**src/rtl/psram_brst_sched_pkg.sv**
```systemverilog
`default_nettype none
// +----------------------------------------------------------------------------+
// | psram_brst_sched_pkg : shared burst constants and scheduler state encoding |
// | Revision: 1.0                                                              |
// +----------------------------------------------------------------------------+
package psram_brst_sched_pkg;

  // Burst length shared with the PSRAM burst controller.
  localparam int Burst_length = 32;

  localparam int ADDR_W   = 23;
  localparam int CFG_HOLD = 16;

  localparam logic DIR_WR = 1'b1;
  localparam logic DIR_RD = 1'b0;

  typedef enum logic [2:0] {
    s_sch_wait_cfg  = 3'd0,
    s_sch_idle      = 3'd1,
    s_sch_issue     = 3'd2,
    s_sch_wait_ack  = 3'd3,
    s_sch_wait_done = 3'd4,
    s_sch_update    = 3'd5
  } sch_state_e;

endpackage
`default_nettype wire

```
**src/rtl/psram_brst_sched_addr_gen.sv**
```systemverilog
`default_nettype none
// +----------------------------------------------------------------------------+
// | psram_addr_gen : per-direction linear frame pointer with deferred restart |
// | Revision: 1.0                                                              |
// +----------------------------------------------------------------------------+
module psram_addr_gen
  import psram_brst_sched_pkg::*;
#(
  parameter int                BURST_LEN   = Burst_length,
  parameter int                FRAME_WORDS = 307200,
  parameter logic [ADDR_W-1:0] BASE        = 23'd0
) (
  input  logic              clk_i,
  input  logic              rst,
  input  logic              frame_start_i,
  input  logic              apply_i,
  input  logic              advance_i,
  output logic [ADDR_W-1:0] ptr_o
);

  localparam logic [ADDR_W-1:0] c_STEP  = ADDR_W'(BURST_LEN);
  localparam logic [ADDR_W-1:0] c_FRAME = ADDR_W'(FRAME_WORDS);

  logic [ADDR_W-1:0] ptr_q, ptr_d;
  logic              pend_q, pend_d;
  logic [ADDR_W-1:0] w_next;
  logic [ADDR_W-1:0] w_off;
  logic              w_restart;
  logic              w_clear;

  assign w_next    = ptr_q + c_STEP;
  assign w_off     = w_next - BASE;
  // A pulse in the same cycle counts as pending so the restart is never lost.
  assign w_restart = pend_q | frame_start_i;
  assign w_clear   = apply_i & w_restart;

  // The arbiter sees the restart address as soon as it is allowed to apply.
  assign ptr_o = w_clear ? BASE : ptr_q;

  always_comb begin
    ptr_d  = ptr_q;
    pend_d = w_restart;
    if (w_clear) begin
      ptr_d  = BASE;
      pend_d = 1'b0;
    end else if (advance_i) begin
      ptr_d = (w_off == c_FRAME) ? BASE : w_next;
    end
  end

  always_ff @(posedge clk_i) begin
    if (rst) begin
      ptr_q  <= BASE;
      pend_q <= 1'b0;
    end else begin
      ptr_q  <= ptr_d;
      pend_q <= pend_d;
    end
  end

endmodule
`default_nettype wire

```
**src/rtl/psram_brst_sched.sv**
```systemverilog
`default_nettype none
// +----------------------------------------------------------------------------+
// | psram_brst_sched : shares the PSRAM burst port between write and readout |
// | Revision: 1.0                                                              |
// +----------------------------------------------------------------------------+
module psram_brst_sched
  import psram_brst_sched_pkg::*;
#(
  parameter int                BURST_LEN   = Burst_length,
  parameter int                FRAME_WORDS = 307200,
  parameter logic [ADDR_W-1:0] WR_BASE     = 23'd0,
  parameter logic [ADDR_W-1:0] RD_BASE     = 23'd0,
  parameter int                ACK_TO      = 15
) (
  input  logic              clk160_i,
  input  logic              rst,
  input  logic              cfgDone,
  input  logic              wr_req,
  input  logic              wr_urgent,
  input  logic              rd_req,
  input  logic              wr_frame_start,
  input  logic              rd_frame_start,
  output logic              brst_Go,
  output logic [ADDR_W-1:0] brst_Addr_in,
  output logic              brst_Wr,
  input  logic              brst_Done,
  output logic              wr_grant,
  output logic              rd_grant,
  output logic              busy,
  output logic              err
);

  localparam int c_ACK_W = (ACK_TO > 1) ? $clog2(ACK_TO) : 1;

  sch_state_e          state_q, state_d;
  logic [3:0]          cfg_cnt_q, cfg_cnt_d;
  logic [c_ACK_W-1:0]  ack_cnt_q, ack_cnt_d;
  logic                dir_q, dir_d;
  logic [ADDR_W-1:0]   addr_q, addr_d;
  logic                last_q, last_d;
  logic                err_q, err_d;
  logic                go_q, busy_q, wr_grant_q, rd_grant_q;

  logic                w_wr_apply, w_rd_apply, w_wr_adv, w_rd_adv;
  logic [ADDR_W-1:0]   w_wr_ptr, w_rd_ptr;
  logic                w_win, w_pick_wr;

  psram_addr_gen #(
    .BURST_LEN   (BURST_LEN),
    .FRAME_WORDS (FRAME_WORDS),
    .BASE        (WR_BASE)
  ) u_wr_addr (
    .clk_i         (clk160_i),
    .rst           (rst),
    .frame_start_i (wr_frame_start),
    .apply_i       (w_wr_apply),
    .advance_i     (w_wr_adv),
    .ptr_o         (w_wr_ptr)
  );

  psram_addr_gen #(
    .BURST_LEN   (BURST_LEN),
    .FRAME_WORDS (FRAME_WORDS),
    .BASE        (RD_BASE)
  ) u_rd_addr (
    .clk_i         (clk160_i),
    .rst           (rst),
    .frame_start_i (rd_frame_start),
    .apply_i       (w_rd_apply),
    .advance_i     (w_rd_adv),
    .ptr_o         (w_rd_ptr)
  );

  // Urgent write first, then alternate on a tie, else the lone requester.
  always_comb begin
    w_win     = 1'b0;
    w_pick_wr = 1'b0;
    if (wr_urgent && wr_req) begin
      w_win     = 1'b1;
      w_pick_wr = 1'b1;
    end else if (wr_req && rd_req) begin
      w_win     = 1'b1;
      w_pick_wr = (last_q == DIR_RD);
    end else if (wr_req || rd_req) begin
      w_win     = 1'b1;
      w_pick_wr = wr_req;
    end
  end

  always_comb begin
    state_d    = state_q;
    cfg_cnt_d  = cfg_cnt_q;
    ack_cnt_d  = ack_cnt_q;
    dir_d      = dir_q;
    addr_d     = addr_q;
    last_d     = last_q;
    err_d      = err_q;
    w_wr_apply = 1'b0;
    w_rd_apply = 1'b0;
    w_wr_adv   = 1'b0;
    w_rd_adv   = 1'b0;

    if (!cfgDone) begin
      state_d   = s_sch_wait_cfg;
      cfg_cnt_d = 4'd0;
    end else begin
      case (state_q)
        s_sch_wait_cfg: begin
          if (brst_Done) begin
            if (cfg_cnt_q == 4'(CFG_HOLD - 1)) begin
              state_d   = s_sch_idle;
              cfg_cnt_d = 4'd0;
            end else begin
              cfg_cnt_d = cfg_cnt_q + 4'd1;
            end
          end else begin
            cfg_cnt_d = 4'd0;
          end
        end
        s_sch_idle: begin
          w_wr_apply = 1'b1;
          w_rd_apply = 1'b1;
          if (brst_Done && w_win) begin
            dir_d   = w_pick_wr ? DIR_WR : DIR_RD;
            addr_d  = w_pick_wr ? w_wr_ptr : w_rd_ptr;
            state_d = s_sch_issue;
          end
        end
        s_sch_issue: begin
          ack_cnt_d = '0;
          state_d   = s_sch_wait_ack;
        end
        s_sch_wait_ack: begin
          if (!brst_Done) begin
            state_d = s_sch_wait_done;
          end else if (ack_cnt_q == c_ACK_W'(ACK_TO - 1)) begin
            err_d   = 1'b1;
            state_d = s_sch_idle;
          end else begin
            ack_cnt_d = ack_cnt_q + 1'b1;
          end
        end
        s_sch_wait_done: begin
          if (brst_Done) state_d = s_sch_update;
        end
        s_sch_update: begin
          w_wr_apply = 1'b1;
          w_rd_apply = 1'b1;
          w_wr_adv   = (dir_q == DIR_WR);
          w_rd_adv   = (dir_q == DIR_RD);
          last_d     = dir_q;
          state_d    = s_sch_idle;
        end
        default: state_d = s_sch_wait_cfg;
      endcase
    end
  end

  // Outputs are decoded from the next state so they line up with the state.
  always_ff @(posedge clk160_i) begin
    if (rst) begin
      state_q    <= s_sch_wait_cfg;
      cfg_cnt_q  <= 4'd0;
      ack_cnt_q  <= '0;
      dir_q      <= DIR_RD;
      addr_q     <= '0;
      last_q     <= DIR_RD;
      err_q      <= 1'b0;
      go_q       <= 1'b0;
      busy_q     <= 1'b0;
      wr_grant_q <= 1'b0;
      rd_grant_q <= 1'b0;
    end else begin
      state_q    <= state_d;
      cfg_cnt_q  <= cfg_cnt_d;
      ack_cnt_q  <= ack_cnt_d;
      dir_q      <= dir_d;
      addr_q     <= addr_d;
      last_q     <= last_d;
      err_q      <= err_d;
      go_q       <= (state_d == s_sch_issue);
      busy_q     <= (state_d inside {s_sch_issue, s_sch_wait_ack,
                                     s_sch_wait_done, s_sch_update});
      wr_grant_q <= (state_d == s_sch_update) && (dir_d == DIR_WR);
      rd_grant_q <= (state_d == s_sch_update) && (dir_d == DIR_RD);
    end
  end

  assign brst_Go      = go_q;
  assign brst_Addr_in = addr_q;
  assign brst_Wr      = dir_q;
  assign wr_grant     = wr_grant_q;
  assign rd_grant     = rd_grant_q;
  assign busy         = busy_q;
  assign err          = err_q;

endmodule
`default_nettype wire
```
**config.mk**
```make
export PLATFORM = ihp-sg13g2
export DESIGN_NAME = psram_brst_sched
export DESIGN_NICKNAME = d
export VERILOG_FILES = /design/src/rtl/psram_brst_sched_pkg.sv /design/src/rtl/psram_brst_sched_addr_gen.sv /design/src/rtl/psram_brst_sched.sv
export SDC_FILE = /design/constraint.sdc
export NUM_CORES = 1
export LEC_CHECK = 0
export ABC_AREA = 1
export BUFFER_PORTS_ARGS = -buffer_cell sg13g2_buf_2
export CAP_MARGIN = 20
export CORE_UTILIZATION = 50
export CTS_CLUSTER_SIZE = 8
export DETAILED_ROUTE_END_ITERATION = 12
export PLACE_DENSITY = 0.71
export SETUP_SLACK_MARGIN = 0.05
export SLEW_MARGIN = 25
export SYNTH_ARGS = -nofsm -noshare
export SYNTH_HDL_FRONTEND = slang
export SYNTH_SLANG_ARGS = --single-unit
```
**constraint.sdc**
```tcl
create_clock -name clk160_i -period 1.5 [get_ports clk160_i]
set_input_delay 0.3 -clock clk160_i [delete_from_list [all_inputs] [get_ports clk160_i]]
set_output_delay 0.3 -clock clk160_i [all_outputs]
set_load 0.01 [all_outputs]
```
**ihp-sg13g2_excerpts/config.mk**
```make
# From ihp-sg13g2/config.mk (excerpt)
# The design's config.mk overrides what is set with ?=.
export DONT_USE_CELLS += \
sg13g2_lgcp_1 \
sg13g2_sighold \
sg13g2_slgcp_1 \
sg13g2_dfrbp_2
export IO_PLACER_V ?= Metal2
export IO_PLACER_H ?= Metal3
export CORE_MARGIN ?= 17.5
export PLACE_DENSITY ?= 0.65
export MIN_ROUTING_LAYER    ?= Metal2
export MAX_ROUTING_LAYER    ?= Metal5
```
**ihp-sg13g2_excerpts/tech.lef**
```lef
# From ihp-sg13g2/lef/sg13g2_tech.lef (excerpt)
LAYER Metal1
  TYPE ROUTING ;
  DIRECTION HORIZONTAL ;
  PITCH 0.42 ;
  WIDTH 0.16 ;
END Metal1
LAYER Metal2
  TYPE ROUTING ;
  DIRECTION VERTICAL ;
  PITCH 0.48 ;
  WIDTH 0.20 ;
END Metal2
LAYER Metal3
  TYPE ROUTING ;
  DIRECTION HORIZONTAL ;
  PITCH 0.42 ;
  WIDTH 0.20 ;
END Metal3
LAYER Metal4
  TYPE ROUTING ;
  DIRECTION VERTICAL ;
  PITCH 0.48 ;
  WIDTH 0.20 ;
END Metal4
LAYER Metal5
  TYPE ROUTING ;
  DIRECTION HORIZONTAL ;
  PITCH 0.42 ;
  WIDTH 0.20 ;
END Metal5
# From ihp-sg13g2/lef/sg13g2_stdcell.lef (excerpt)
SITE CoreSite
  CLASS CORE ;
  SIZE 0.48 BY 3.78 ;
END CoreSite
```
**ihp-sg13g2_excerpts/setRC.tcl**
```tcl
# From ihp-sg13g2/setRC.tcl (excerpt)
# kohm/um and pF/um, for estimates until the routed wires are extracted.
set_layer_rc -layer Metal2 -resistance 2.53519E-03 -capacitance 1.69121E-04
set_layer_rc -layer Metal3 -resistance 1.54329E-03 -capacitance 1.82832E-04
set_layer_rc -layer Metal4 -resistance 6.31424E-04 -capacitance 1.66454E-04
set_layer_rc -layer Metal5 -resistance 6.84051E-04 -capacitance 8.57431E-05
set_wire_rc -signal -resistance 2.07259E-03 -capacitance 1.73072E-04
set_wire_rc -clock -resistance 2.48603E-03 -capacitance 1.44812E-04
```
**ihp-sg13g2_excerpts/cells.lib**
```liberty
/* An excerpt, not the whole library; the values are those that the flow read. It holds, for a
   selection of cell families, the type with the most total area after synthesis. It also covers
   part of the worst setup path after layout. Delay tables are given for some arcs of that path, cut
   to the rows and columns near its slews and loads. The other tables are samples, cut to their
   first index points. Everything else is left out. */
/* ihp-sg13g2/lib/sg13g2_stdcell_typ_1p20V_25C.lib */
library (sg13g2_stdcell_typ_1p20V_25C) {
  delay_model : table_lookup;
  capacitive_load_unit (1,pf);
  leakage_power_unit : "1pW";
  time_unit : "1ns";
  voltage_unit : "1V";
  nom_temperature : 25;
  nom_voltage : 1.2;
  operating_conditions (sg13g2_stdcell_typ_1p20V_25C) {
    process : 1;
    temperature : 25;
    voltage : 1.2;
  }
  lu_table_template (TIMING_DELAY_7x7ds1) {
    variable_1 : input_net_transition;
    variable_2 : total_output_net_capacitance;
  }
  power_lut_template (passive_POWER_7x1ds1) {
    variable_1 : input_transition_time;
  }
  cell (sg13g2_a21oi_1) {
    area : 9.072;
    cell_leakage_power : 114.477;
    pin (Y) {
      direction : "output";
      function : "!((A1*A2)+B1)";
      timing () {
        related_pin : "A2";
        timing_sense : negative_unate;
        timing_type : combinational;
        cell_rise (TIMING_DELAY_7x7ds1) {
          index_1 ("0.0186, 0.0966");
          index_2 ("0.001, 0.0234");
          values ( \
            "0.0549455, 0.186451", \
            "0.0831245, 0.219637" \
          );
        }
      }
    }
    pin (A1) {
      direction : "input";
      capacitance : 0.00301392;
      rise_capacitance : 0.00298592;
      fall_capacitance : 0.00304192;
    }
    pin (A2) {
      direction : "input";
      capacitance : 0.00304949;
      rise_capacitance : 0.00309582;
      fall_capacitance : 0.00300316;
    }
    pin (B1) {
      direction : "input";
      capacitance : 0.00287829;
      rise_capacitance : 0.0029488;
      fall_capacitance : 0.00280779;
    }
  }
  cell (sg13g2_dfrbpq_1) {
    area : 48.9888;
    cell_leakage_power : 510.516;
    pin (Q) {
      direction : "output";
      function : "IQ";
      timing () {
        related_pin : "CLK";
        timing_sense : non_unate;
        timing_type : rising_edge;
        cell_rise (TIMING_DELAY_7x7ds1) {
          index_1 ("0.0186, 0.0966, 0.174");
          index_2 ("0.001, 0.0234");
          values ( \
            "0.156312, 0.221556", \
            "0.193883, 0.259702", \
            "0.219552, 0.28525" \
          );
        }
      }
    }
    pin (CLK) {
      direction : "input";
      capacitance : 0.00276968;
      rise_capacitance : 0.00296935;
      fall_capacitance : 0.00253673;
      internal_power () {
        rise_power (passive_POWER_7x1ds1) {
          index_1 ("0.0186, 0.0966");
          values ( \
            "0.0110468, 0.0106605" \
          );
        }
      }
    }
    pin (D) {
      direction : "input";
      capacitance : 0.00141962;
      rise_capacitance : 0.00140953;
      fall_capacitance : 0.00142972;
    }
    pin (RESET_B) {
      direction : "input";
      capacitance : 0.00508666;
      rise_capacitance : 0.00509659;
      fall_capacitance : 0.00507838;
    }
    ff (IQ,IQN) {
      clear : "RESET_B'";
      clocked_on : "CLK";
      next_state : "D";
    }
  }
  cell (sg13g2_inv_1) {
    area : 5.4432;
    cell_leakage_power : 63.0032;
    pin (Y) {
      direction : "output";
      function : "!(A)";
    }
    pin (A) {
      direction : "input";
      capacitance : 0.00286745;
      rise_capacitance : 0.0029192;
      fall_capacitance : 0.00281571;
    }
  }
  cell (sg13g2_inv_4) {
    area : 10.8864;
    pin (Y) {
      direction : "output";
      function : "!(A)";
      timing () {
        related_pin : "A";
        timing_sense : negative_unate;
        timing_type : combinational;
        cell_rise (TIMING_DELAY_7x7ds1) {
          index_1 ("0.0966, 0.174, 0.3294");
          index_2 ("0.001, 0.0936, 0.156");
          values ( \
            "0.031066, 0.126824, 0.17191", \
            "0.0379709, 0.16034, 0.210845", \
            "0.0459545, 0.212193, 0.275806" \
          );
        }
      }
    }
    pin (A) {
      direction : "input";
      capacitance : 0.0112211;
      rise_capacitance : 0.0114223;
      fall_capacitance : 0.0110198;
    }
  }
  cell (sg13g2_nand2_1) {
    area : 7.2576;
    cell_leakage_power : 81.2456;
    pin (Y) {
      direction : "output";
      function : "!(A*B)";
    }
    pin (A) {
      direction : "input";
      capacitance : 0.00288593;
      rise_capacitance : 0.00292764;
      fall_capacitance : 0.00284422;
    }
    pin (B) {
      direction : "input";
      capacitance : 0.00297812;
      rise_capacitance : 0.00309603;
      fall_capacitance : 0.0028602;
    }
  }
  cell (sg13g2_nand2_2) {
    area : 10.8864;
    pin (Y) {
      direction : "output";
      function : "!(A*B)";
      timing () {
        related_pin : "A";
        timing_sense : negative_unate;
        timing_type : combinational;
        cell_fall (TIMING_DELAY_7x7ds1) {
          index_1 ("0.0966, 0.174");
          index_2 ("0.001, 0.0468");
          values ( \
            "0.0486642, 0.169885", \
            "0.0604594, 0.205843" \
          );
        }
      }
    }
    pin (A) {
      direction : "input";
      capacitance : 0.00559162;
      rise_capacitance : 0.00568422;
      fall_capacitance : 0.00549903;
    }
    pin (B) {
      direction : "input";
      capacitance : 0.00571313;
      rise_capacitance : 0.00595231;
      fall_capacitance : 0.00547395;
    }
  }
  cell (sg13g2_nor2_1) {
    area : 7.2576;
    cell_leakage_power : 82.9235;
    pin (Y) {
      direction : "output";
      function : "!(A+B)";
    }
    pin (A) {
      direction : "input";
      capacitance : 0.00304068;
      rise_capacitance : 0.00301218;
      fall_capacitance : 0.00306918;
    }
    pin (B) {
      direction : "input";
      capacitance : 0.00291906;
      rise_capacitance : 0.00299277;
      fall_capacitance : 0.00284534;
    }
  }
  cell (sg13g2_nor2_2) {
    area : 10.8864;
    pin (Y) {
      direction : "output";
      function : "!(A+B)";
      timing () {
        related_pin : "B";
        timing_sense : negative_unate;
        timing_type : combinational;
        cell_rise (TIMING_DELAY_7x7ds1) {
          index_1 ("0.0966, 0.174, 0.3294");
          index_2 ("0.001, 0.0234");
          values ( \
            "0.0515849, 0.133242", \
            "0.062146, 0.161613", \
            "0.0767924, 0.204997" \
          );
        }
      }
    }
    pin (A) {
      direction : "input";
      capacitance : 0.00580332;
      rise_capacitance : 0.0057576;
      fall_capacitance : 0.00584904;
    }
    pin (B) {
      direction : "input";
      capacitance : 0.00560432;
      rise_capacitance : 0.00575112;
      fall_capacitance : 0.00545751;
    }
  }
}
```
== The excerpt's cells in the synthesized netlist ==
{| class="wikitable"
|+ Cells by type
! cell type !! count !! total area (um^2)
|-
| dfrbpq_1 || 74 || 3625.2
|-
| nor2_1 || 71 || 515.3
|-
| nand2_1 || 55 || 399.2
|-
| a21oi_1 || 37 || 335.7
|-
| inv_1 || 55 || 299.4
|-
| nor2_2 || 11 || 119.8
|-
| nand2_2 || 6 || 65.3
|-
| inv_4 || 2 || 21.8
|-
| other types (22) || 154 || 1499.9
|-
| total || 465 || 6881.5
|}

== Cell delays on the worst setup path of the routed design ==
Loads are pin plus wire capacitance. Wire resistance can move a delay away from a plain table lookup.

* Path type: flip-flop to flip-flop
* Clock arrival at the launching flip-flop: 0.3283 ns

{| class="wikitable"
|+ Arcs
! cell type !! pins !! transitions !! wire delay to the input (ns) !! input transition (ns) !! fanout !! load capacitance (pF) !! cell delay (ns)
|-
| dfrbpq_1 || CLK to Q || rise to rise || 0.0000 || 0.0322 || 5 || 0.0204 || 0.2193
|-
| nand3_1 || B to Y || rise to fall || 0.0001 || 0.0901 || 3 || 0.0177 || 0.1839
|-
| nor2_2 || B to Y || fall to rise || 0.0001 || 0.1673 || 3 || 0.0205 || 0.1464
|-
| nand2_2 || A to Y || rise to fall || 0.0004 || 0.1250 || 7 || 0.0425 || 0.1699
|-
| inv_4 || A to Y || fall to rise || 0.0013 || 0.1534 || 7 || 0.0348 || 0.0781
|-
| nand2_1 || B to Y || rise to fall || 0.0003 || 0.0638 || 2 || 0.0128 || 0.1022
|-
| nor2_2 || B to Y || fall to rise || 0.0001 || 0.1001 || 4 || 0.0162 || 0.1080
|-
| nand3_1 || A to Y || rise to fall || 0.0001 || 0.0928 || 1 || 0.0038 || 0.0862
|-
| a21oi_1 || A2 to Y || fall to rise || 0.0000 || 0.0665 || 1 || 0.0024 || 0.0805
|}

* Arrival time: 1.5054 ns
* Data required time: 1.7049 ns
* Setup slack: 0.1995 ns

==> impl_metrics.toml <==
[setup_path]
cp_top_family = "simple AND/OR/NAND/NOR gates"
rrSetupSlack_ns = 0.20
cp-startpoint = "state_q[0]"
cp.required_ns = 1.70
regToRegEndpoint = "u_wr_addr.ptr_q[19]"
cp_slowest_cell = "dfrbpq_1"
ff2ff_path_depth = 8
slowest_delay_ns = 0.22
path_class = "register to register"
cp-end-kind = "register"
cp_data_arrival_time_ns = 1.51
crit_path_max_fanout = 7
crit-reg2reg-launch = "state_q[0]"
worst-path-buf-inv = 1
cp-endpoint = "u_wr_addr.ptr_q[19]"
crit_path_cell_trace = "nand3_1 -> nor2_2 -> nand2_2 -> inv_4 -> nand2_1 -> nor2_2 -> nand3_1 -> a21oi_1"
crit_cells = 8
cp-start-kind = "register"

[run_status]
violations = "max-fanout violations"
status = "finished, violations left"

[detailed_routing]
routed_wl_um = 12080
wl_per_cell_um = 19.86
route.detailed.drc = 0
ant_nets = 0
drt-pass1-iter-count = 4
vias = 3254
vias_per_cell = 5.352
dr.first_iter.drc_count = 157

[power]
switching_share_pct = 14.41
total_power_mw = 4.095
power_frac_comb_pct = 2.0
p_int_mw = 3.505
p_switching_mw = 0.5901
peakVddDrop_v = 0.006562
p_leak_nw = 333.1
sequentialPowerShare_pct = 65.3
clkPwrFrac_pct = 32.7
power.density_nw_per_um2 = 495.1

[die]
core_um2 = 13230
die_w_um = 152.3
initial_core_util_pct = 52.03
taps = 0
io_pins = 38
dieArea_um2 = 23200
fp-row-count = 30
die_y_um = 152.3

[synth]
ys_seq_area_share_pct = 52.68
ys_ff_latch = 74
synth.distinct_cells = 30
syn_area_per_cell_um2 = 14.80
ys_warn_count = 1
syn_inst = 465
syn_area_um2 = 6882

[sta]
final-max-slew-violation-count = 0
setup_viol = 0
fanout_violations = 1
hold_viol_final = 0
fin_worst_skew_ns = 0.002708
max_freq_mhz = 768.9
setup_tns_ns = 0
tightestPinTransition_ns = 0.2292
rsz0062_at_grt = "no"
post-route-period-util_pct = 86.70
max_slew_margin_pct = 90.86
min_period_ns = 1.301

[placed_design]
gp_congestion = 0.4993
placed_area_um2 = 7818
dpl.hpwl_um = 9645
portBuffers = 32

[worst_hold_path]
whs_path_depth = 3
hp-class = "primary input to register"

[final_layout]
final_nets = 613
layout_common_cells = "dfrbpq_1, tiehi, nor2_1, inv_1, nand2_1"
drive_gt1_share_pct = 13.32
areaGrowthSynthToFinish_pct = 20.20
antenna_cells = 0
final_cell_area_um2 = 8272

[clock_network]
h-tree-depth = 4
clk_latency_ns = 0.33
clkTransAtPathRegs_ns = 0.03
cts_tree = "built"
clkSinkCount = 74
clk_root_buffer_cell = "buf_4"
cts_buffers = 17
clock_path_buffers = 2

[global_route]
grt_pass1_wl_um = 20120
grtUsageTotal_pct = 7.426
grt_antenna_before_repair = 0
grt-busiest-layer = "Metal2"
use_metal2_pct = 19.54
grt_overflow = 0
grt_pass1_vias = 3331
global_route.usage.metal4_pct = 0
use_metal3_pct = 11.18
grt_max_degree = 17

[flow_run]
max-cap-violations = 0
==> worst min-delay path, stage by stage <==
cell     delay [ns]
buf_2          0.08
nand2_1        0.04
nor4_1         0.04
==> final cells by class <==
cell class / instances / area (um^2)
Sequential cell: 74 / 3625
Inverter: 59 / 335.7
Timing Repair Buffer: 58 / 509.8
Clock inverter: 6 / 32.66
Tie cell: 79 / 573.4
Clock buffer: 17 / 391.9
Fill cell: 731 / 4955
Multi-Input combinational cell: 315 / 2803
==> cell usage after synthesis <==
library cell	count	area [um^2]
o21ai_1	32	290.3
inv_2	2	14.52
inv_1	55	299.4
nor3_1	26	235.9
buf_2	1	9.072
nand2b_1	2	18.14
a21oi_1	37	335.7
buf_1	14	101.6
xnor2_1	5	72.58
nor4_1	5	54.43
nor2_2	11	119.8
and3_1	3	38.10
nand2_1	55	399.2
tiehi	1	7.258
or2_1	1	9.072
tielo	1	7.258
nand3_1	19	172.4
nor2b_2	1	12.70
nor3_2	3	48.99
inv_4	2	21.77
a22oi_1	15	162.7
nor2_1	71	515.3
nand2_2	6	65.32
xor2_1	2	29.03
a221oi_1	1	14.52
nor2b_1	7	63.50
and2_1	5	45.36
dfrbpq_1	74	3625
nand3b_1	3	38.10
nand4_1	5	54.43
==> state kept, by name (all words and copies together), names as in the netlist <==
signal,count
u_wr_addr.pend_q,1
ack_cnt_q,4
wr_grant,1
state_q,3
u_rd_addr.ptr_q,18
u_rd_addr.pend_q,1
u_wr_addr.ptr_q,18
rd_grant,1
last_q,1
err,1
cfg_cnt_q,4
brst_Go,1
brst_Wr,1
brst_Addr_in,18
busy,1
==> logic make-up after synthesis <==
family | count (synthesis) | synth area share (%)
buffers and inverters | 74 | 6.486
AO/OA/AOI/OAI | 85 | 11.67
AND/OR/NAND/NOR | 223 | 27.47
flip-flops | 74 | 52.68
XOR/XNOR | 7 | 1.477
other | 2 | 0.2109
==> per-layer routing <==
metal / vias to the layer above / routed length (um)
Metal5: - / 2
Metal4: 2 / 270
Metal3: 58 / 5053
Metal2: 1404 / 6749
Metal1: 1790 / -
==> power by group through the flow <==
stage          sequential, mW  clock (mW)  combinational, mW
2_1_floorplan            2.70           0             0.0541
3_3_place_gp             2.70           0             0.0780
3_5_place_dp             2.70           0             0.0785
4_1_cts                  2.67        1.37             0.0789
5_1_grt                  2.67        1.45             0.0948
6_report                 2.67        1.34             0.0829
==> worst min path at each step <==
| stage | from | slack [ns] | to |
|---|---|---|---|
| 2_1_floorplan | cfg_cnt_q[0] | 0.27 | cfg_cnt_q[0] |
| 3_3_place_gp | err | 0.28 | err |
| 3_5_place_dp | cfg_cnt_q[3] | 0.30 | cfg_cnt_q[3] |
| 4_1_cts | cfgDone | 0.16 | wr_grant |
| 5_1_grt | cfgDone | 0.15 | wr_grant |
| 6_report | cfgDone | 0.17 | wr_grant |
==> what timing repair did <==
item                       in CTS  in global routing
setup buffers                   0                  3
gates resized for setup         0                  1
setup endpoints to repair       0                  4
hold buffers                    0                  0
==> through the flow <==
stage	util (%)	cells	setup slack [ns]	hold slack, ns
after floorplan	-	542	0.2998	0.2724
after global placement	59.11	582	0.1064	0.2832
after detailed placement	59.11	582	0.05991	0.2957
after CTS	62.32	605	0.1966	0.1554
after global routing	62.54	608	0.06176	0.1517
final	62.54	608	0.1995	0.1714
Power figures use the tool's default switching activity.
